File: src/rtl/slow_tick_bcd_counter.sv
// Multi-digit BCD event counter advanced by rising edges of a synchronised slow clock.
// Optional down-counting (down port, borrow logic) is built only when COUNT_DOWN_EN is defined.
module slow_tick_bcd_counter #(
  parameter int DIGITS      = 4,
  parameter int SYNC_STAGES = 2
) (
  input  logic                  clock_in,
  input  logic                  reset_n,
  input  logic                  slow_clk,
  input  logic                  run,
  input  logic                  clear,
  input  logic                  load,
  input  logic [4*DIGITS-1:0]   load_value,
`ifdef COUNT_DOWN_EN
  input  logic                  down,
`endif
  output logic [4*DIGITS-1:0]   count,
  output logic                  step,
  output logic                  wrap
);

  localparam int W      = 4 * DIGITS;
  localparam int FILL_W = $clog2(SYNC_STAGES + 1);

  logic [SYNC_STAGES-1:0] sync;
  logic                   sync_out;
  logic                   prev;
  logic                   armed;
  logic [FILL_W-1:0]      fill;
  logic                   tick;

  logic [W-1:0]           count_d;
  logic                   step_d;
  logic                   wrap_d;
  logic [W:0]             inc_res;
  logic [W-1:0]           load_clean;
  logic                   count_down;

  // Increment with per-digit carry; MSB of the result is the carry out of the top digit.
  function automatic logic [W:0] bcd_inc(input logic [W-1:0] v);
    logic         c;
    logic [3:0]   d;
    logic [W-1:0] r;
    c = 1'b1;
    r = v;
    for (int i = 0; i < DIGITS; i++) begin
      d = v[4*i +: 4];
      if (c) begin
        if (d >= 4'd9) begin
          r[4*i +: 4] = 4'd0;
        end else begin
          r[4*i +: 4] = d + 4'd1;
          c = 1'b0;
        end
      end
    end
    return {c, r};
  endfunction

`ifdef COUNT_DOWN_EN
  // Decrement with per-digit borrow; MSB of the result is the borrow out of the top digit.
  function automatic logic [W:0] bcd_dec(input logic [W-1:0] v);
    logic         b;
    logic [3:0]   d;
    logic [W-1:0] r;
    b = 1'b1;
    r = v;
    for (int i = 0; i < DIGITS; i++) begin
      d = v[4*i +: 4];
      if (b) begin
        if (d == 4'd0) begin
          r[4*i +: 4] = 4'd9;
        end else begin
          r[4*i +: 4] = d - 4'd1;
          b = 1'b0;
        end
      end
    end
    return {b, r};
  endfunction

  logic [W:0] dec_res;
  assign dec_res    = bcd_dec(count);
  assign count_down = down;
`else
  assign count_down = 1'b0;
`endif

  function automatic logic [W-1:0] bcd_clean(input logic [W-1:0] v);
    logic [W-1:0] r;
    r = v;
    for (int i = 0; i < DIGITS; i++) begin
      if (v[4*i +: 4] > 4'd9) r[4*i +: 4] = 4'd0;
    end
    return r;
  endfunction

  assign sync_out   = sync[SYNC_STAGES-1];
  assign tick       = armed & sync_out & ~prev;
  assign inc_res    = bcd_inc(count);
  assign load_clean = bcd_clean(load_value);

  always_ff @(posedge clock_in or negedge reset_n) begin
    if (!reset_n) begin
      sync <= '0;
      prev <= 1'b0;
    end else begin
      sync <= {sync[SYNC_STAGES-2:0], slow_clk};
      prev <= sync_out;
    end
  end

  // The synchroniser's reset zeros are not real samples of slow_clk, so arming waits
  // until the chain has been refilled before trusting a low output.
  always_ff @(posedge clock_in or negedge reset_n) begin
    if (!reset_n) begin
      fill  <= FILL_W'(SYNC_STAGES);
      armed <= 1'b0;
    end else begin
      if (fill != '0) fill <= fill - 1'b1;
      if (fill == '0 && !sync_out) armed <= 1'b1;
    end
  end

  always_comb begin
    count_d = count;
    step_d  = 1'b0;
    wrap_d  = 1'b0;
    if (clear) begin
      count_d = '0;
    end else if (load) begin
      count_d = load_clean;
    end else if (tick && run) begin
      step_d = 1'b1;
`ifdef COUNT_DOWN_EN
      if (count_down) begin
        count_d = dec_res[W-1:0];
        wrap_d  = dec_res[W];
      end else begin
        count_d = inc_res[W-1:0];
        wrap_d  = inc_res[W];
      end
`else
      count_d = inc_res[W-1:0];
      wrap_d  = inc_res[W] | count_down;
`endif
    end
  end

  always_ff @(posedge clock_in or negedge reset_n) begin
    if (!reset_n) begin
      count <= '0;
      step  <= 1'b0;
      wrap  <= 1'b0;
    end else begin
      count <= count_d;
      step  <= step_d;
      wrap  <= wrap_d;
    end
  end

endmodule

File: config.mk
export PLATFORM = asap7
export DESIGN_NAME = slow_tick_bcd_counter
export DESIGN_NICKNAME = d
export VERILOG_FILES = /design/src/rtl/slow_tick_bcd_counter.sv
export SDC_FILE = /design/constraint.sdc
export NUM_CORES = 1
export LEC_CHECK = 0
export BUFFER_PORTS_ARGS = -buffer_cell BUFx2_ASAP7_75t_R
export CORE_MARGIN = 1
export CORE_UTILIZATION = 57
export CORNER = TC
export CTS_BUF_LIST = BUFx4_ASAP7_75t_R
export DETAILED_ROUTE_END_ITERATION = 10
export GPL_TIMING_DRIVEN = 0
export PLACE_DENSITY_LB_ADDON = 0.08
export SYNTH_ARGS = -nofsm -noshare
export SYNTH_HDL_FRONTEND = slang
export SYNTH_SLANG_ARGS = --single-unit
File: constraint.sdc
# times in ps, capacitances in fF
create_clock -name clock_in -period 300 [get_ports clock_in]
set_input_delay 0 -clock clock_in [delete_from_list [all_inputs] [get_ports clock_in]]
set_output_delay 0 -clock clock_in [all_outputs]
set_load 1 [all_outputs]
File: asap7_excerpts/config.mk
# Some lines of asap7/config.mk
# The design's config.mk overrides what is set with ?=.
export DONT_USE_CELLS          = *x1p*_ASAP7* *xp*_ASAP7*
export DONT_USE_CELLS          += SDF* ICG*
export IO_PLACER_H             ?= M4
export IO_PLACER_V             ?= M5
export MIN_ROUTING_LAYER       ?= M2
export MIN_CLK_ROUTING_LAYER   ?= M4
export MAX_ROUTING_LAYER       ?= M7
File: asap7_excerpts/tech.lef
# Some lines of asap7/lef/asap7_tech_1x_201209.lef
LAYER M2
  TYPE ROUTING ;
  DIRECTION HORIZONTAL ;
  WIDTH 0.018 ;
  PITCH 0.045 0.036 ;
END M2
LAYER M3
  TYPE ROUTING ;
  DIRECTION VERTICAL ;
  PITCH 0.036 ;
  WIDTH 0.018 ;
END M3
LAYER M4
  TYPE ROUTING ;
  DIRECTION HORIZONTAL ;
  PITCH 0.048 ;
  WIDTH 0.024 ;
END M4
LAYER M5
  TYPE ROUTING ;
  DIRECTION VERTICAL ;
  PITCH 0.048 ;
  WIDTH 0.024 ;
END M5
LAYER M6
  TYPE ROUTING ;
  DIRECTION HORIZONTAL ;
  PITCH 0.064 ;
  WIDTH 0.032 ;
END M6
LAYER M7
  TYPE ROUTING ;
  DIRECTION VERTICAL ;
  PITCH 0.064 ;
  WIDTH 0.032 ;
  TYPE ROUTING ;
  DIRECTION VERTICAL ;
END M7
# Some lines of asap7/lef/asap7sc7p5t_28_R_1x_220121a.lef
SITE asap7sc7p5t
  CLASS CORE ;
  SIZE 0.054 BY 0.270 ;
END asap7sc7p5t
File: asap7_excerpts/setRC.tcl
# Some lines of asap7/setRC.tcl
# Resistance in kohm and capacitance in fF, per um of wire. Final timing uses extracted values instead.
set_layer_rc -layer M2 -resistance 4.62311E-02 -capacitance 1.84542E-01
set_layer_rc -layer M3 -resistance 3.63251E-02 -capacitance 1.53955E-01
set_layer_rc -layer M4 -resistance 2.03083E-02 -capacitance 1.89434E-01
set_layer_rc -layer M5 -resistance 1.93005E-02 -capacitance 1.71593E-01
set_layer_rc -layer M6 -resistance 1.18619E-02 -capacitance 1.76146E-01
set_layer_rc -layer M7 -resistance 1.25311E-02 -capacitance 1.47030E-01
set_wire_rc -signal -resistance 3.23151E-02 -capacitance 1.73323E-01
set_wire_rc -clock -resistance 5.13971E-02 -capacitance 1.44549E-01
File: asap7_excerpts/cells.lib
/* Parts of the Liberty data used for synthesis and timing (excerpt, values as in the source).
   Cells: for some kinds of gate, the type with the most total area after synthesis (run 1). Some
   cells of the worst setup path after synthesis (run 1) are included. Some of that path's arcs have
   their delay table, with only the index points near the path's slews and loads. Of an arc's
   conditions, only those that set its delay on the path are kept. Units and nominal conditions, the
   same in each file, are given once. Everything else is left out. */
/* asap7/lib/NLDM/asap7sc7p5t_AO_RVT_TT_nldm_211120.lib.gz */
library (asap7sc7p5t_AO_RVT_TT_nldm_211120) {
  delay_model : table_lookup;
  capacitive_load_unit (1,ff);
  leakage_power_unit : "1pW";
  time_unit : "1ps";
  voltage_unit : "1V";
  nom_temperature : 25;
  nom_voltage : 0.7;
  operating_conditions (PVT_0P7V_25C) {
    process : 1;
    temperature : 25;
    voltage : 0.7;
  }
  lu_table_template (delay_template_7x7_x1) {
    variable_1 : input_net_transition;
    variable_2 : total_output_net_capacitance;
  }
  cell (AO31x2_ASAP7_75t_R) {
    area : 0.23328;
    pin (Y) {
      direction : output;
      function : "(A1 * A2 * A3) + (B)";
      timing () {
        related_pin : "A1";
        timing_sense : positive_unate;
        timing_type : combinational;
        cell_rise (delay_template_7x7_x1) {
          index_1 ("10, 20, 40, 80");
          index_2 ("1.44, 2.88");
          values ( \
            "21.9224, 25.5862", \
            "24.92, 28.5798", \
            "29.8125, 33.5195", \
            "36.4378, 40.1523" \
          );
        }
      }
    }
    pin (A1) {
      direction : input;
      capacitance : 1.10756;
    }
    pin (A2) {
      direction : input;
      capacitance : 1.03094;
    }
    pin (A3) {
      direction : input;
      capacitance : 1.02065;
    }
    pin (B) {
      direction : input;
      capacitance : 0.911775;
    }
  }
  cell (AO32x1_ASAP7_75t_R) {
    area : 0.11664;
    leakage_power () {
      value : 118.948;
    }
    pin (Y) {
      direction : output;
      function : "(A1 * A2 * A3) + (B1 * B2)";
    }
    pin (A1) {
      direction : input;
      capacitance : 0.502399;
    }
    pin (A2) {
      direction : input;
      capacitance : 0.416872;
    }
    pin (A3) {
      direction : input;
      capacitance : 0.465327;
    }
    pin (B1) {
      direction : input;
      capacitance : 0.443051;
    }
    pin (B2) {
      direction : input;
      capacitance : 0.401133;
    }
  }
  cell (AO33x2_ASAP7_75t_R) {
    area : 0.1458;
    pin (Y) {
      direction : output;
      function : "(A1 * A2 * A3) + (B1 * B2 * B3)";
      timing () {
        related_pin : "A3";
        timing_sense : positive_unate;
        timing_type : combinational;
        when : "(A1 * A2 * B1 * B2 * !B3)";
        cell_fall (delay_template_7x7_x1) {
          index_1 ("40, 80, 160");
          index_2 ("1.44, 2.88");
          values ( \
            "51.2942, 55.5484", \
            "61.386, 65.7282", \
            "76.3948, 81.019" \
          );
        }
      }
    }
    pin (A1) {
      direction : input;
      capacitance : 0.492687;
    }
    pin (A2) {
      direction : input;
      capacitance : 0.428966;
    }
    pin (A3) {
      direction : input;
      capacitance : 0.462165;
    }
    pin (B1) {
      direction : input;
      capacitance : 0.525446;
    }
    pin (B2) {
      direction : input;
      capacitance : 0.467888;
    }
    pin (B3) {
      direction : input;
      capacitance : 0.489034;
    }
  }
}
/* asap7/lib/NLDM/asap7sc7p5t_INVBUF_RVT_TT_nldm_220122.lib.gz */
library (asap7sc7p5t_INVBUF_RVT_TT_nldm_211120) {
  cell (INVx1_ASAP7_75t_R) {
    area : 0.04374;
    leakage_power () {
      value : 51.1588;
    }
    pin (Y) {
      direction : output;
      function : "!A";
    }
    pin (A) {
      direction : input;
      capacitance : 0.619928;
    }
  }
}
/* asap7/lib/NLDM/asap7sc7p5t_SEQ_RVT_TT_nldm_220123.lib */
library (asap7sc7p5t_SEQ_RVT_TT_nldm_220123) {
  lu_table_template (delay_template_7x7) {
    variable_1 : input_net_transition;
    variable_2 : total_output_net_capacitance;
  }
  cell (DFFASRHQNx1_ASAP7_75t_R) {
    area : 0.37908;
    leakage_power () {
      value : 288.555;
    }
    pin (QN) {
      direction : output;
      function : "IQN";
      timing () {
        related_pin : "CLK";
        timing_sense : non_unate;
        timing_type : rising_edge;
        cell_fall (delay_template_7x7) {
          index_1 ("5, 10");
          index_2 ("2.88, 5.76, 11.52");
          values ( \
            "67.2161, 80.6453, 102.26", \
            "68.9454, 82.3745, 103.994" \
          );
        }
      }
    }
    pin (CLK) {
      direction : input;
      capacitance : 0.462899;
    }
    pin (D) {
      direction : input;
      capacitance : 0.561679;
    }
    pin (RESETN) {
      direction : input;
      capacitance : 0.73979;
    }
    pin (SETN) {
      direction : input;
      capacitance : 1.07945;
    }
    ff (IQN,IQNN) {
      clear : "!SETN";
      clocked_on : "CLK";
      next_state : "!D";
      preset : "!RESETN";
    }
  }
}
/* asap7/lib/NLDM/asap7sc7p5t_SIMPLE_RVT_TT_nldm_211120.lib.gz */
library (asap7sc7p5t_SIMPLE_RVT_TT_nldm_211120) {
  lu_table_template (delay_template_7x7_x1) {
    variable_1 : input_net_transition;
    variable_2 : total_output_net_capacitance;
  }
  cell (AND3x1_ASAP7_75t_R) {
    area : 0.08748;
    leakage_power () {
      value : 100.76;
    }
    pin (Y) {
      direction : output;
      function : "(A * B * C)";
    }
    pin (A) {
      direction : input;
      capacitance : 0.589755;
    }
    pin (B) {
      direction : input;
      capacitance : 0.553015;
    }
    pin (C) {
      direction : input;
      capacitance : 0.55229;
    }
  }
  cell (NAND2x2_ASAP7_75t_R) {
    area : 0.1458;
    pin (Y) {
      direction : output;
      function : "(!A) + (!B)";
      timing () {
        related_pin : "B";
        timing_sense : negative_unate;
        timing_type : combinational;
        cell_rise (delay_template_7x7_x1) {
          index_1 ("10, 20, 40");
          index_2 ("1.44, 2.88");
          values ( \
            "10.295, 13.3457", \
            "13.4508, 16.9193", \
            "17.9853, 22.6464" \
          );
        }
      }
    }
    pin (A) {
      direction : input;
      capacitance : 1.92205;
    }
    pin (B) {
      direction : input;
      capacitance : 2.03952;
    }
  }
  cell (OR5x2_ASAP7_75t_R) {
    area : 0.13122;
    pin (Y) {
      direction : output;
      function : "(A) + (B) + (C) + (D) + (E)";
      timing () {
        related_pin : "C";
        timing_sense : positive_unate;
        timing_type : combinational;
        cell_fall (delay_template_7x7_x1) {
          index_1 ("10, 20");
          index_2 ("1.44, 2.88, 5.76");
          values ( \
            "54.3996, 59.6057, 67.7234", \
            "56.4595, 61.6536, 69.7851" \
          );
        }
      }
    }
    pin (A) {
      direction : input;
      capacitance : 0.517105;
    }
    pin (B) {
      direction : input;
      capacitance : 0.469478;
    }
    pin (C) {
      direction : input;
      capacitance : 0.467634;
    }
    pin (D) {
      direction : input;
      capacitance : 0.469152;
    }
    pin (E) {
      direction : input;
      capacitance : 0.506193;
    }
  }
}
* Word-level counts from Yosys, hierarchy flattened
Cells that the tools add are included.
** Cells by class
- Reductions and logical operators :: 12
- Multiplexer cells :: 27
- Bitwise gates (word level) :: 3
- $lt $le $gt $ge :: 8
- Add/sub/neg operators :: 5
** Operator list (count)
- 16-bit 2-to-1 mux :: 3
- 4-bit 2-to-1 mux :: 11
- 4-bit by 1-bit adder with 4-bit output, second input constant :: 4
- 4-bit >= comparator, second input constant :: 4
- 4-bit > comparator, second input constant :: 4
- 1-bit 2-to-1 mux :: 13
- 3-bit nonzero test :: 4
- 2-bit AND reduction :: 3
- 1-bit bitwise AND :: 2
- 1-bit logical AND :: 2
- 2-bit logical NOT :: 1
- 2-bit nonzero test :: 1
- 2-bit by 1-bit subtractor with 2-bit output, second input constant :: 1
- 1-bit logical NOT :: 1
- 1-bit inverter :: 1
** Word-level totals
- Register bits :: 24
- Word-level logic and storage cells :: 65

* Logic depth before layout (Yosys ltp)
Gate-level depths: netlist (run 1).
- Word-level depth :: 8
- Mapped depth :: 5

* Worst setup path before layout (run 1)
OpenSTA, ideal clock, no wires.
- Kind :: register to register
- From :: register count[2]
- To :: register count[15]
- Period minus slack after synthesis :: 248.5 ps
- Buffers on the path :: 0
- Stages on the path, launching flop included :: 5
- Data arrival time :: 229.5 ps
- Slack :: 51.5 ps
- Setup time :: 19.0 ps
- Data required time :: 281.0 ps
- Cell sequence :: DFFASRHQNx1 AO33x2 OR5x2 NAND2x2 AO31x2
** Between the ends
- Cells in the longest elaborated chain, start to end :: 6
** Ends and longest elaborated chain
- start: declaration :: RTL line 17 : output logic [4*DIGITS-1:0] count,
- start signal: assignment :: RTL line 156 : count <= count_d;
- 4-bit >= comparator :: RTL line 49 : if (d >= 4'd9) begin
- 1-bit 2-to-1 mux :: RTL line 49
- 1-bit 2-to-1 mux (2 in a row) :: RTL line 48 : if (c) begin
- 3-bit nonzero test (no line)
- 2-bit AND reduction (no line)
No other way between the ends.
A chain may end at the register's enable or synchronous reset.

* Worst setup path after layout (run 1)
Ends and elaborated chain as after synthesis.

* The excerpt's cells in the synthesized netlist (run 1)
** Instances and area
- DFFASRHQNx1 :: count 24, total area 9.098 sq um
- INVx1 :: count 31, total area 1.356 sq um
- AND3x1 :: count 14, total area 1.225 sq um
- AO32x1 :: count 9, total area 1.050 sq um
- AO31x2 :: count 4, total area 0.933 sq um
- AO33x2 :: count 1, total area 0.146 sq um
- NAND2x2 :: count 1, total area 0.146 sq um
- OR5x2 :: count 1, total area 0.131 sq um
- types not in the excerpt (27) :: count 94, total area 9.944 sq um
- all cells :: count 179, total area 24.028 sq um

* Cell delays on the worst setup path before layout (run 1)
OpenSTA, ideal clock, no wires.
** Start of the path
- Kind :: register to register
- Clock arrival at the launching flip-flop :: 0.0 ps
** Arc by arc
- DFFASRHQNx1 :: pins CLK -> QN, edge in and out rise -> fall, slew at the input 0.0 ps, load capacitance 4.08 fF, cell delay 71.1 ps, output arrival 71.1 ps
- AO33x2 :: pins A3 -> Y, edge in and out fall -> fall, slew at the input 45.8 ps, load capacitance 1.02 fF, cell delay 51.5 ps, output arrival 122.6 ps
- OR5x2 :: pins C -> Y, edge in and out fall -> fall, slew at the input 14.2 ps, load capacitance 4.20 fF, cell delay 64.2 ps, output arrival 186.7 ps
- NAND2x2 :: pins B -> Y, edge in and out fall -> rise, slew at the input 30.4 ps, load capacitance 2.76 fF, cell delay 19.6 ps, output arrival 206.3 ps
- AO31x2 :: pins A1 -> Y, edge in and out rise -> rise, slew at the input 22.2 ps, load capacitance 0.56 fF, cell delay 23.2 ps, output arrival 229.5 ps
** End of the path
- Data arrival time :: 229.5 ps
- Data required time :: 281.0 ps
- Slack :: 51.5 ps

==> run_summary.xml, run 1 <==
<?xml version="1.0" encoding="UTF-8"?>
<metrics>
  <group name="setup_path">
    <metric name="timing.critical_path.to_type" unit="">register</metric>
    <metric name="cp.arrival" unit="ps">305</metric>
    <metric name="kind_of_critical_path" unit="">reg2reg</metric>
    <metric name="timing.critical_path.cells" unit="">AO33x2 &gt; OR5x2 &gt; NAND2x2 &gt; AO31x2</metric>
    <metric name="cp_top_family" unit="">simple AND/OR/NAND/NOR gates</metric>
    <metric name="path_max_fanout" unit="">6</metric>
    <metric name="critical_path.n_buffers_inverters" unit="">0</metric>
    <metric name="timing.critical_path.slowest_stage_cell" unit="">DFFASRHQNx1_ASAP7_75t_R</metric>
    <metric name="cp.required" unit="ps">337</metric>
    <metric name="critical_path.max_stage_delay" unit="ps">84</metric>
    <metric name="worstSetupStartpointType" unit="">register</metric>
  </group>
  <group name="cells_and_area">
    <metric name="final_layout_size_suffix_gt1_share" unit="%">43.1</metric>
    <metric name="area.growth.synth_to_final" unit="%">30.4</metric>
    <metric name="final_core_utilization" unit="%">78.5</metric>
    <metric name="final_cell_mix" unit="">BUFx2_ASAP7_75t_R, INVx1_ASAP7_75t_R, DFFASRHQNx1_ASAP7_75t_R, TIEHIx1_ASAP7_75t_R, AND3x1_ASAP7_75t_R</metric>
    <metric name="antenna_cells_inserted" unit="">0</metric>
    <metric name="area.sequential" unit="um^2">9.10</metric>
    <metric name="fillers" unit="">220</metric>
    <metric name="layout.nets" unit="">292</metric>
    <metric name="final_cell_count_no_fill" unit="">315</metric>
    <metric name="mostFrequentLayoutCell" unit="">BUFx2_ASAP7_75t_R</metric>
    <metric name="multi_input_logic_area" unit="um^2">12.5</metric>
  </group>
  <group name="place">
    <metric name="globalplace.congestion" unit="">0.513</metric>
    <metric name="placed_cells_incl_taps" unit="">286</metric>
    <metric name="number_of_buffer_cells_added_on_primary_ports" unit="">38</metric>
    <metric name="detailedPlacementHpwl" unit="um">366</metric>
  </group>
  <group name="status">
    <metric name="outcome" unit="">finished, final reports clean</metric>
  </group>
  <group name="sta">
    <metric name="timing.final.setup_violations" unit="">0</metric>
    <metric name="max_slew_margin" unit="%">66.7</metric>
    <metric name="achievable-frequency" unit="MHz">3740</metric>
    <metric name="worst_clock_skew" unit="ps">3.35</metric>
    <metric name="grt_setup_unrepaired" unit="">no</metric>
    <metric name="worst-slew-pin-transition" unit="ps">107</metric>
    <metric name="timing.final.crit_share" unit="%">89.2</metric>
    <metric name="number_of_max_slew_violations_in_the_final_report" unit="">0</metric>
    <metric name="total_neg_setup_slack" unit="ps">0</metric>
    <metric name="report.final.hold_viol_count" unit="">0</metric>
    <metric name="final_critical_path_required_period" unit="ps">268</metric>
  </group>
  <group name="power">
    <metric name="power.internal" unit="W">0.000124</metric>
    <metric name="sequentialPowerShare" unit="%">39.1</metric>
    <metric name="total_switching_power" unit="W">0.0000679</metric>
    <metric name="comb_power_share" unit="%">35.8</metric>
    <metric name="power" unit="W">0.000192</metric>
    <metric name="total_leakage_power" unit="nW">22.6</metric>
    <metric name="share_of_power_burned_in_the_clock_network" unit="%">25.1</metric>
    <metric name="p_per_area" unit="nW/um^2">6120</metric>
    <metric name="power.share.switching" unit="%">35.4</metric>
    <metric name="ir_worst_vdd" unit="mV">3.03</metric>
  </group>
  <group name="logic_synthesis">
    <metric name="synth.ff_latch_count" unit="">24</metric>
    <metric name="synth_warnings" unit="">1</metric>
    <metric name="post_synth.cell_area_avg" unit="um^2">0.134</metric>
    <metric name="syn-instance-count" unit="">179</metric>
    <metric name="synth.cell_area" unit="um^2">24.0</metric>
    <metric name="synth_ff_type" unit="">DFFASRHQNx1_ASAP7_75t_R</metric>
    <metric name="async_flop_share" unit="%">100</metric>
    <metric name="seq_area_frac_synth" unit="%">37.9</metric>
    <metric name="synth.distinct_cells" unit="">35</metric>
  </group>
  <group name="clock_network">
    <metric name="clock_h_tree_levels" unit="">1</metric>
    <metric name="cts_tree" unit="">built</metric>
    <metric name="clock-sinks" unit="">24</metric>
    <metric name="cts_setup_buffers" unit="">0</metric>
    <metric name="clockBufferDepth" unit="">2</metric>
    <metric name="cts_made_buffers" unit="">3</metric>
    <metric name="clk_latency" unit="ps">54</metric>
    <metric name="ctsRootBufferMaster" unit="">BUFx4_ASAP7_75t_R</metric>
    <metric name="clk_pin_slew" unit="ps">27</metric>
  </group>
  <group name="floorplan">
    <metric name="height_of_the_die" unit="um">8.49</metric>
    <metric name="fp-row-count" unit="">23</metric>
    <metric name="initial_utilization" unit="%">60.2</metric>
    <metric name="floorplan.die_area" unit="um^2">72.1</metric>
    <metric name="placeableCoreArea" unit="um^2">39.9</metric>
    <metric name="dieWidth" unit="um">8.49</metric>
    <metric name="io_pins" unit="">40</metric>
  </group>
  <group name="global_routing">
    <metric name="grt_start_max_net_pins" unit="">25</metric>
    <metric name="all_layer_global_routing_usage" unit="%">8.76</metric>
    <metric name="global_route.overflow_total" unit="">0</metric>
    <metric name="grt_pass1_vias" unit="">1848</metric>
    <metric name="grt_first_pass_wirelength" unit="um">793</metric>
  </group>
  <group name="drt">
    <metric name="drt-pass1-iter-count" unit="">3</metric>
    <metric name="drt_drc_violations_left" unit="">0</metric>
    <metric name="first_drt_iteration_drcs" unit="">39</metric>
    <metric name="drt-vias-per-instance" unit="">6.36</metric>
    <metric name="final_antenna_net_count" unit="">0</metric>
    <metric name="routedWlPerCell" unit="um">1.56</metric>
    <metric name="total_number_of_vias" unit="">2004</metric>
    <metric name="route.final.wire_length" unit="um">490</metric>
  </group>
  <group name="job">
    <metric name="maxCapViolCount" unit="">0</metric>
  </group>
  <group name="hold_path">
    <metric name="tightest_hold_check_type" unit="">in2reg</metric>
  </group>
</metrics>
==> worst register-to-register path, delay by kind of cell (launching register included) <==
family | cells | stage delay (ps)
simple gates | 2 | 88
flops | 1 | 84
compound gates | 2 | 79
==> per-stage QoR <==
step / area, um^2 / hold slack, ps / setup slack, ps
after CTS: 31.3 / 1.66 / 33.3
after detailed placement: 29.1 / 5.73 / 39.8
after floorplan: 25.0 / -26.7 / 51.5
final: 31.3 / 2.04 / 32.3
after global routing: 31.3 / 1.52 / 28.5
after global placement: 29.1 / 5.40 / 40.7
==> final timing paths <==
path,start,end,slack (ps),cells after the start
setup / recovery,count[2]$_DFFE_PN0P_,count[15]$_DFFE_PN0P_,32,4
hold / removal,clear,count[10]$_DFFE_PN0P_,2,4
setup reg to reg,count[2]$_DFFE_PN0P_,count[15]$_DFFE_PN0P_,32,4
hold reg to reg,sync[0]$_DFF_PN0_,sync[1]$_DFF_PN0_,48,1
max in group asynchronous,reset_n,fill[1]$_DFFE_PN1P_,243,4
min in group asynchronous,reset_n,fill[0]$_DFFE_PN0P_,3,4
==> cell type report <==
type / instances / share of cell area, %
Multi-Input combinational cell: 113 / 40.0
Sequential cell: 24 / 29.0
Timing Repair Buffer: 63 / 14.7
Inverter: 31 / 4.33
Tap cell: 46 / 4.28
Tie cell: 24 / 3.35
Buffer: 10 / 3.16
Clock buffer: 3 / 0.977
Clock inverter: 1 / 0.186
==> synthesized netlist by cell type (3+ instances only) <==
cell	n	share of area, %
INVx1_ASAP7_75t_R	31	5.6
DFFASRHQNx1_ASAP7_75t_R	24	38
AND3x1_ASAP7_75t_R	14	5.1
OA21x2_ASAP7_75t_R	10	4.2
AO21x1_ASAP7_75t_R	9	3.3
AO32x1_ASAP7_75t_R	9	4.4
AND2x2_ASAP7_75t_R	7	2.5
NOR2x1_ASAP7_75t_R	7	2.5
OR3x1_ASAP7_75t_R	7	2.5
BUFx2_ASAP7_75t_R	6	1.8
OAI21x1_ASAP7_75t_R	6	2.9
AO31x2_ASAP7_75t_R	4	3.9
NAND2x1_ASAP7_75t_R	4	1.5
OR2x2_ASAP7_75t_R	4	1.5
OR4x1_ASAP7_75t_R	4	1.7
AO21x2_ASAP7_75t_R	3	1.3
AO22x1_ASAP7_75t_R	3	1.6
BUFx6f_ASAP7_75t_R	3	1.8
XOR2x2_ASAP7_75t_R	3	2.0
==> cell families (layout without fill, tap and decap cells) <==
| kind of cell | count (synthesis) | count (layout) | share of synthesized area, % |
|---|---|---|---|
| DFF | 24 | 24 | 37.9 |
| buffers and inverters | 41 | 108 | 9.77 |
| AOI/OAI and AO/OA | 54 | 54 | 27.6 |
| xor gates and xnor gates | 5 | 5 | 3.34 |
| other | 1 | 24 | 0.182 |
| and+or+nand+nor | 54 | 54 | 21.2 |
==> state kept, by name, indices dropped and copies added, names as in the netlist <==
signal and cells:
fill 2, step 1, sync 2, count 16
prev 1, armed 1, wrap 1
==> power by group through the flow <==
stage,Combinational (W),Sequential (W),Clock [W]
floorplan,0.0000460,0.0000762,0
global placement,0.0000626,0.0000768,0
detailed placement,0.0000628,0.0000769,0
CTS,0.0000684,0.0000749,0.0000489
global route,0.0000718,0.0000754,0.0000510
finish,0.0000687,0.0000750,0.0000481
==> layer usage <==
layer	track usage [%]	up-vias	wire length [um]
M7	0	-	0
M4	2.44	30	54
M5	2.31	0	24
M3	19.2	136	251
M1	-	782	-
M6	0	0	0
M2	18.5	1056	160
==> what timing repair did <==
item	4_1_cts	5_1_grt
resized for setup	0	0
hold buffers	25	0
hold endpoints to repair	37	0
Note: power is estimated with default switching activity, not from simulation.
==> run 2, diff against run 1 <==
BUFFER_PORTS_ARGS = -buffer_cell BUFx4_ASAP7_75t_R   (was -buffer_cell BUFx2_ASAP7_75t_R)
==> run 2 against run 1 <==
Cell count down 1.6%. Sequential power barely moved. Critical path depth is the same. Largest power group unchanged. Clock skew decreased by 0.15 ps. Register-to-register slack is essentially flat. Die area did not move. Highest routed layer unchanged. Setup slack worse by 0.59 ps. Sequential share of layout area down 0.69 points. Cell area is 2.4% higher.
==> run_summary.xml, run 2 (same netlist as run 1, synthesis figures left out) <==
<?xml version="1.0" encoding="UTF-8"?>
<metrics>
  <group name="sta">
    <metric name="worst-slew-pin-transition" unit="ps">105</metric>
    <metric name="timing.final.crit_share" unit="%">89.4</metric>
    <metric name="final_critical_path_required_period" unit="ps">268</metric>
    <metric name="achievable-frequency" unit="MHz">3730</metric>
    <metric name="total_neg_setup_slack" unit="ps">0</metric>
    <metric name="max_slew_margin" unit="%">67.2</metric>
    <metric name="report.final.hold_viol_count" unit="">0</metric>
    <metric name="worst_clock_skew" unit="ps">3.20</metric>
    <metric name="worst_hold_slack" unit="ps">1.95</metric>
    <metric name="number_of_max_slew_violations_in_the_final_report" unit="">0</metric>
    <metric name="grt_setup_unrepaired" unit="">no</metric>
    <metric name="timing.final.setup_violations" unit="">0</metric>
  </group>
  <group name="drt">
    <metric name="drt_drc_violations_left" unit="">0</metric>
    <metric name="final_antenna_net_count" unit="">0</metric>
    <metric name="drt-pass1-iter-count" unit="">3</metric>
    <metric name="route.final.wire_length" unit="um">511</metric>
    <metric name="wl_m4" unit="um">64</metric>
    <metric name="routedWlPerCell" unit="um">1.65</metric>
    <metric name="drt-m2-wl" unit="um">149</metric>
    <metric name="drt-vias-per-instance" unit="">6.65</metric>
    <metric name="m3WireLength" unit="um">272</metric>
    <metric name="first_drt_iteration_drcs" unit="">21</metric>
    <metric name="total_number_of_vias" unit="">2062</metric>
  </group>
  <group name="cells_and_area">
    <metric name="final_layout_size_suffix_gt1_share" unit="%">42.0</metric>
    <metric name="mostFrequentLayoutCell" unit="">BUFx4_ASAP7_75t_R</metric>
    <metric name="multi_input_logic_area" unit="um^2">12.5</metric>
    <metric name="final_cell_mix" unit="">BUFx4_ASAP7_75t_R, INVx1_ASAP7_75t_R, BUFx2_ASAP7_75t_R</metric>
    <metric name="area.sequential" unit="um^2">9.10</metric>
    <metric name="layout.nets" unit="">287</metric>
    <metric name="fillers" unit="">193</metric>
    <metric name="largest_register_ff_count" unit="">16</metric>
    <metric name="regs_by_ff_count" unit="">count (16), fill (2), sync (2)</metric>
    <metric name="largest-register" unit="">count</metric>
    <metric name="antenna_cells_inserted" unit="">0</metric>
    <metric name="area.growth.synth_to_final" unit="%">33.6</metric>
  </group>
  <group name="global_routing">
    <metric name="global_route.overflow_total" unit="">0</metric>
    <metric name="all_layer_global_routing_usage" unit="%">9.08</metric>
    <metric name="grt_first_pass_wirelength" unit="um">835</metric>
    <metric name="grt_pass1_vias" unit="">2014</metric>
    <metric name="grt_start_max_net_pins" unit="">25</metric>
  </group>
  <group name="floorplan">
    <metric name="floorplan.die_area" unit="um^2">72.1</metric>
    <metric name="fp-row-count" unit="">23</metric>
    <metric name="height_of_the_die" unit="um">8.49</metric>
    <metric name="dieWidth" unit="um">8.49</metric>
    <metric name="io_pins" unit="">40</metric>
    <metric name="placeableCoreArea" unit="um^2">39.9</metric>
    <metric name="initial_utilization" unit="%">60.2</metric>
  </group>
  <group name="clock_network">
    <metric name="ctsRootBufferMaster" unit="">BUFx4_ASAP7_75t_R</metric>
    <metric name="clk_latency" unit="ps">54</metric>
    <metric name="cts_setup_buffers" unit="">0</metric>
    <metric name="cts_tree" unit="">built</metric>
    <metric name="clock-sinks" unit="">24</metric>
    <metric name="cts_made_buffers" unit="">3</metric>
    <metric name="clockBufferDepth" unit="">2</metric>
    <metric name="clk_pin_slew" unit="ps">27</metric>
    <metric name="clock_h_tree_levels" unit="">1</metric>
  </group>
  <group name="job">
    <metric name="maxCapViolCount" unit="">0</metric>
  </group>
  <group name="place">
    <metric name="detailedPlacementHpwl" unit="um">402</metric>
    <metric name="number_of_buffer_cells_added_on_primary_ports" unit="">38</metric>
    <metric name="globalplace.congestion" unit="">0.515</metric>
  </group>
  <group name="power">
    <metric name="p_per_area" unit="nW/um^2">6160</metric>
    <metric name="total_leakage_power" unit="nW">24.6</metric>
    <metric name="ir_worst_vdd" unit="mV">2.66</metric>
  </group>
  <group name="setup_path">
    <metric name="kind_of_critical_path" unit="">reg2reg</metric>
    <metric name="cp.arrival" unit="ps">306</metric>
    <metric name="path_max_fanout" unit="">6</metric>
    <metric name="timing.critical_path.to_type" unit="">register</metric>
    <metric name="cp.required" unit="ps">338</metric>
    <metric name="worstSetupStartpointType" unit="">register</metric>
  </group>
  <group name="status">
    <metric name="outcome" unit="">finished, final reports clean</metric>
  </group>
  <group name="hold_path">
    <metric name="tightest_hold_check_type" unit="">in2reg</metric>
  </group>
</metrics>
## run 2: cell types whose count changed in the layout (fill, tap and decap cells not counted), sizes merged
cell	before	now
BUF	76	71
## run 2: worst paths after layout
path                       cells past startpoint            startpoint                     to  slack, ps
max reg2reg                                    4  count[2]$_DFFE_PN0P_  count[15]$_DFFE_PN0P_         32
max in group asynchronous                      4               reset_n    fill[1]$_DFFE_PN1P_        238
min reg2reg                                    1     sync[0]$_DFF_PN0_      sync[1]$_DFF_PN0_         50
max                                            4  count[2]$_DFFE_PN0P_  count[15]$_DFFE_PN0P_         32
min in group asynchronous                      4               reset_n   count[5]$_DFFE_PN0P_         10
min                                            4                 clear  count[10]$_DFFE_PN0P_          2
## run 2: critical path: stages, from the launching register on
cell and delay, ps:
DFFASRHQNx1_ASAP7_75t_R 85, AO33x2_ASAP7_75t_R 55, OR5x2_ASAP7_75t_R 66, NAND2x2_ASAP7_75t_R 22, AO31x2_ASAP7_75t_R 24
## run 2: area by class of cell
class / instances / share of cell area [%]
Multi-Input combinational cell: 113 / 39.1
Sequential cell: 24 / 28.4
Timing Repair Buffer: 58 / 16.6
Inverter: 31 / 4.23
Tap cell: 46 / 4.18
Tie cell: 24 / 3.27
Buffer: 10 / 3.09
Clock buffer: 3 / 0.954
Clock inverter: 1 / 0.227
## run 2: power breakdown
part	internal (W)	total [W]	switching, W
Sequential	0.0000686	0.0000750	0.00000637
Combinational	0.0000405	0.0000733	0.0000328
Clock	0.0000197	0.0000495	0.0000298
## run 2: metal layers
layer	vias up	part of all wire, %	global-route usage (%)
M3	173	53	20.4
M5	0	4.7	2.56
M4	31	13	2.86
M2	1086	29	18.1
M1	772	-	-
M6	0	0	0
M7	-	0	0
## run 2: what timing repair did
| item | in CTS | in global routing |
|---|---|---|
| hold buffers | 20 | 0 |
| setup endpoints to repair | 0 | 0 |
| hold endpoints to repair | 36 | 0 |
| resized for setup | 0 | 0 |
## run 2: stage by stage
stage	instances	utilization (%)	cell area (um^2)	worst slack (ps)	power (W)
detailed placement	286	75.8	30.3	38.1	0.000146
floorplan	202	-	25.0	51.5	0.000122
CTS	310	80.4	32.1	33.1	0.000198
global placement	286	75.8	30.3	41.3	0.000144
finish	310	80.4	32.1	31.8	0.000198
global route	310	80.4	32.1	26.2	0.000204
==> run 3, diff against run 2 <==
CORE_UTILIZATION = 39   (was 57)
==> run 3 against run 2 <==
The flow now finishes with violations (negative hold slack). Global-route usage fell by 2.3 points. Critical path depth did not move. Register-to-register slack barely moved. Critical path type unchanged.
==> run_summary.xml, run 3 (same netlist as run 1, synthesis figures left out) <==
<?xml version="1.0" encoding="UTF-8"?>
<metrics>
  <group name="global_routing">
    <metric name="grt_start_max_net_pins" unit="">25</metric>
    <metric name="all_layer_global_routing_usage" unit="%">6.78</metric>
    <metric name="global_route.overflow_total" unit="">0</metric>
    <metric name="grt_pass1_vias" unit="">1837</metric>
    <metric name="grt_first_pass_wirelength" unit="um">851</metric>
  </group>
  <group name="setup_path">
    <metric name="worstSetupStartpointType" unit="">register</metric>
    <metric name="kind_of_critical_path" unit="">reg2reg</metric>
    <metric name="timing.critical_path.to_type" unit="">register</metric>
    <metric name="cp.required" unit="ps">338</metric>
    <metric name="critical_path.reg2reg.startpoint" unit="">count[6]$_DFFE_PN0P_</metric>
    <metric name="path_max_fanout" unit="">5</metric>
    <metric name="cp.arrival" unit="ps">306</metric>
    <metric name="timing.reg2reg.setup_slack" unit="ps">32</metric>
    <metric name="critical_path.reg2reg.endpoint" unit="">count[15]$_DFFE_PN0P_</metric>
    <metric name="worst-r2r-cell-count" unit="">4</metric>
  </group>
  <group name="sta">
    <metric name="worst_hold_slack" unit="ps">-0.175</metric>
    <metric name="grt_setup_unrepaired" unit="">no</metric>
    <metric name="final_critical_path_required_period" unit="ps">268</metric>
    <metric name="max_slew_margin" unit="%">65.8</metric>
    <metric name="timing.final.crit_share" unit="%">89.4</metric>
    <metric name="total_neg_setup_slack" unit="ps">0</metric>
    <metric name="worst-slew-pin-transition" unit="ps">109</metric>
    <metric name="achievable-frequency" unit="MHz">3730</metric>
    <metric name="report.final.hold_viol_count" unit="">1</metric>
    <metric name="number_of_max_slew_violations_in_the_final_report" unit="">0</metric>
    <metric name="timing.final.setup_violations" unit="">0</metric>
    <metric name="worst_clock_skew" unit="ps">2.54</metric>
  </group>
  <group name="drt">
    <metric name="final_antenna_net_count" unit="">0</metric>
    <metric name="drt_drc_violations_left" unit="">0</metric>
    <metric name="drt-pass1-iter-count" unit="">3</metric>
    <metric name="route.final.wire_length" unit="um">511</metric>
    <metric name="drt-vias-per-instance" unit="">6.13</metric>
    <metric name="first_drt_iteration_drcs" unit="">40</metric>
    <metric name="total_number_of_vias" unit="">1950</metric>
    <metric name="routedWlPerCell" unit="um">1.61</metric>
  </group>
  <group name="power">
    <metric name="p_per_area" unit="nW/um^2">6020</metric>
    <metric name="total_leakage_power" unit="nW">24.5</metric>
    <metric name="power" unit="W">0.000194</metric>
    <metric name="ir_worst_vdd" unit="mV">1.66</metric>
  </group>
  <group name="cells_and_area">
    <metric name="mostFrequentLayoutCell" unit="">BUFx4_ASAP7_75t_R</metric>
    <metric name="regs_by_ff_count" unit="">count (16), fill (2), sync (2)</metric>
    <metric name="fillers" unit="">369</metric>
    <metric name="largest_register_ff_count" unit="">16</metric>
    <metric name="antenna_cells_inserted" unit="">0</metric>
    <metric name="layout.nets" unit="">286</metric>
    <metric name="largest-register" unit="">count</metric>
    <metric name="area.growth.synth_to_final" unit="%">34.2</metric>
    <metric name="final_cell_mix" unit="">BUFx4_ASAP7_75t_R, INVx1_ASAP7_75t_R, BUFx2_ASAP7_75t_R</metric>
    <metric name="final_layout_size_suffix_gt1_share" unit="%">41.6</metric>
  </group>
  <group name="place">
    <metric name="number_of_buffer_cells_added_on_primary_ports" unit="">38</metric>
    <metric name="globalplace.congestion" unit="">0.547</metric>
    <metric name="detailedPlacementHpwl" unit="um">386</metric>
  </group>
  <group name="clock_network">
    <metric name="cts_made_buffers" unit="">3</metric>
    <metric name="clk_pin_slew" unit="ps">25</metric>
    <metric name="cts_tree" unit="">built</metric>
    <metric name="ctsRootBufferMaster" unit="">BUFx4_ASAP7_75t_R</metric>
    <metric name="clk_latency" unit="ps">53</metric>
    <metric name="clock-sinks" unit="">24</metric>
    <metric name="clockBufferDepth" unit="">2</metric>
    <metric name="clock_h_tree_levels" unit="">1</metric>
    <metric name="cts_setup_buffers" unit="">0</metric>
  </group>
  <group name="floorplan">
    <metric name="placeableCoreArea" unit="um^2">58.8</metric>
    <metric name="height_of_the_die" unit="um">9.85</metric>
    <metric name="dieWidth" unit="um">9.85</metric>
    <metric name="initial_utilization" unit="%">40.9</metric>
    <metric name="io_pins" unit="">40</metric>
    <metric name="fp-row-count" unit="">28</metric>
    <metric name="floorplan.die_area" unit="um^2">97.0</metric>
  </group>
  <group name="hold_path">
    <metric name="timing.hold.worst_endpoint" unit="">count[5]$_DFFE_PN0P_</metric>
    <metric name="hold_path_startpoint" unit="">load_value[7]</metric>
    <metric name="timing.hold.worst_path_depth" unit="">4</metric>
    <metric name="tightest_hold_check_type" unit="">in2reg</metric>
  </group>
  <group name="status">
    <metric name="outcome" unit="">finished, violations left</metric>
    <metric name="violations" unit="">negative hold slack</metric>
  </group>
  <group name="job">
    <metric name="maxCapViolCount" unit="">0</metric>
  </group>
</metrics>
[run 3: changes by cell type in the layout (fill, tap and decap cells not counted), sizes merged]
cell	previous run	this run
INV	32	31
BUF	71	70
[run 3: per-layer routing]
layer | global-route usage, % | routed length, um | vias to the layer above | part of all wire, %
M1 | - | - | 769 | -
M2 | 15.3 | 201 | 1065 | 39
M3 | 13.2 | 251 | 84 | 49
M4 | 2.04 | 34 | 32 | 6.7
M5 | 2.52 | 23 | 0 | 4.5
M6 | 0 | 0 | 0 | 0
M7 | 0 | 0 | - | 0
[run 3: area by class of cell]
type	count	area, um^2	share of cell area, %
buffer	10	0.991	3.08
sequential	24	9.10	28.2
clock buffer	3	0.306	0.950
tie	24	1.05	3.26
timing repair buffer	57	5.26	16.3
inverter	31	1.36	4.21
tap	56	1.63	5.07
multi-input combinational	113	12.5	38.9
[run 3: per-stage QoR]
stage | instance area (um^2) | cells | setup slack (ps) | util (%)
2_1_floorplan | 25.0 | 202 | 51.5 | -
3_3_place_gp | 30.5 | 296 | 38.7 | 52.0
3_5_place_dp | 30.5 | 296 | 37.5 | 52.0
4_1_cts | 32.2 | 318 | 33.1 | 54.8
5_1_grt | 32.2 | 318 | 27.9 | 54.8
6_report | 32.2 | 318 | 31.9 | 54.8
[run 3: how the worst max path moves through the flow]
stage | slack [ps] | endpoint | cells past startpoint | startpoint
finish | 32 | count[15]$_DFFE_PN0P_ | 4 | count[6]$_DFFE_PN0P_
global route | 28 | count[15]$_DFFE_PN0P_ | 4 | count[6]$_DFFE_PN0P_
CTS | 33 | count[15]$_DFFE_PN0P_ | 4 | count[6]$_DFFE_PN0P_
detailed placement | 38 | count[15]$_DFFE_PN0P_ | 4 | count[6]$_DFFE_PN0P_
global placement | 39 | count[15]$_DFFE_PN0P_ | 4 | count[6]$_DFFE_PN0P_
floorplan | 51 | count[15]$_DFFE_PN0P_ | 4 | count[2]$_DFFE_PN0P_
[run 3: repair_timing]
item,CTS,global route
hold buffers,19,0
resized for setup,0,0
endpoints found under the hold margin,36,0
setup endpoints to repair,0,0
[run 3: worst max-delay path, cell delays in order (launching register included)]
cell and delay, ps:
DFFASRHQNx1_ASAP7_75t_R 85, AO33x2_ASAP7_75t_R 55, OR5x2_ASAP7_75t_R 66, NAND2x2_ASAP7_75t_R 22, AO31x2_ASAP7_75t_R 24
[run 3: where the power goes]
| part | total [W] | leakage (nW) | switching [W] | internal [W] |
|---|---|---|---|---|
| combinational | 0.0000726 | 20.4 | 0.0000322 | 0.0000403 |
| sequential | 0.0000749 | 3.76 | 0.00000623 | 0.0000687 |
| clock | 0.0000466 | 0.358 | 0.0000282 | 0.0000184 |
| total | 0.000194 | 24.5 | 0.0000667 | 0.000127 |
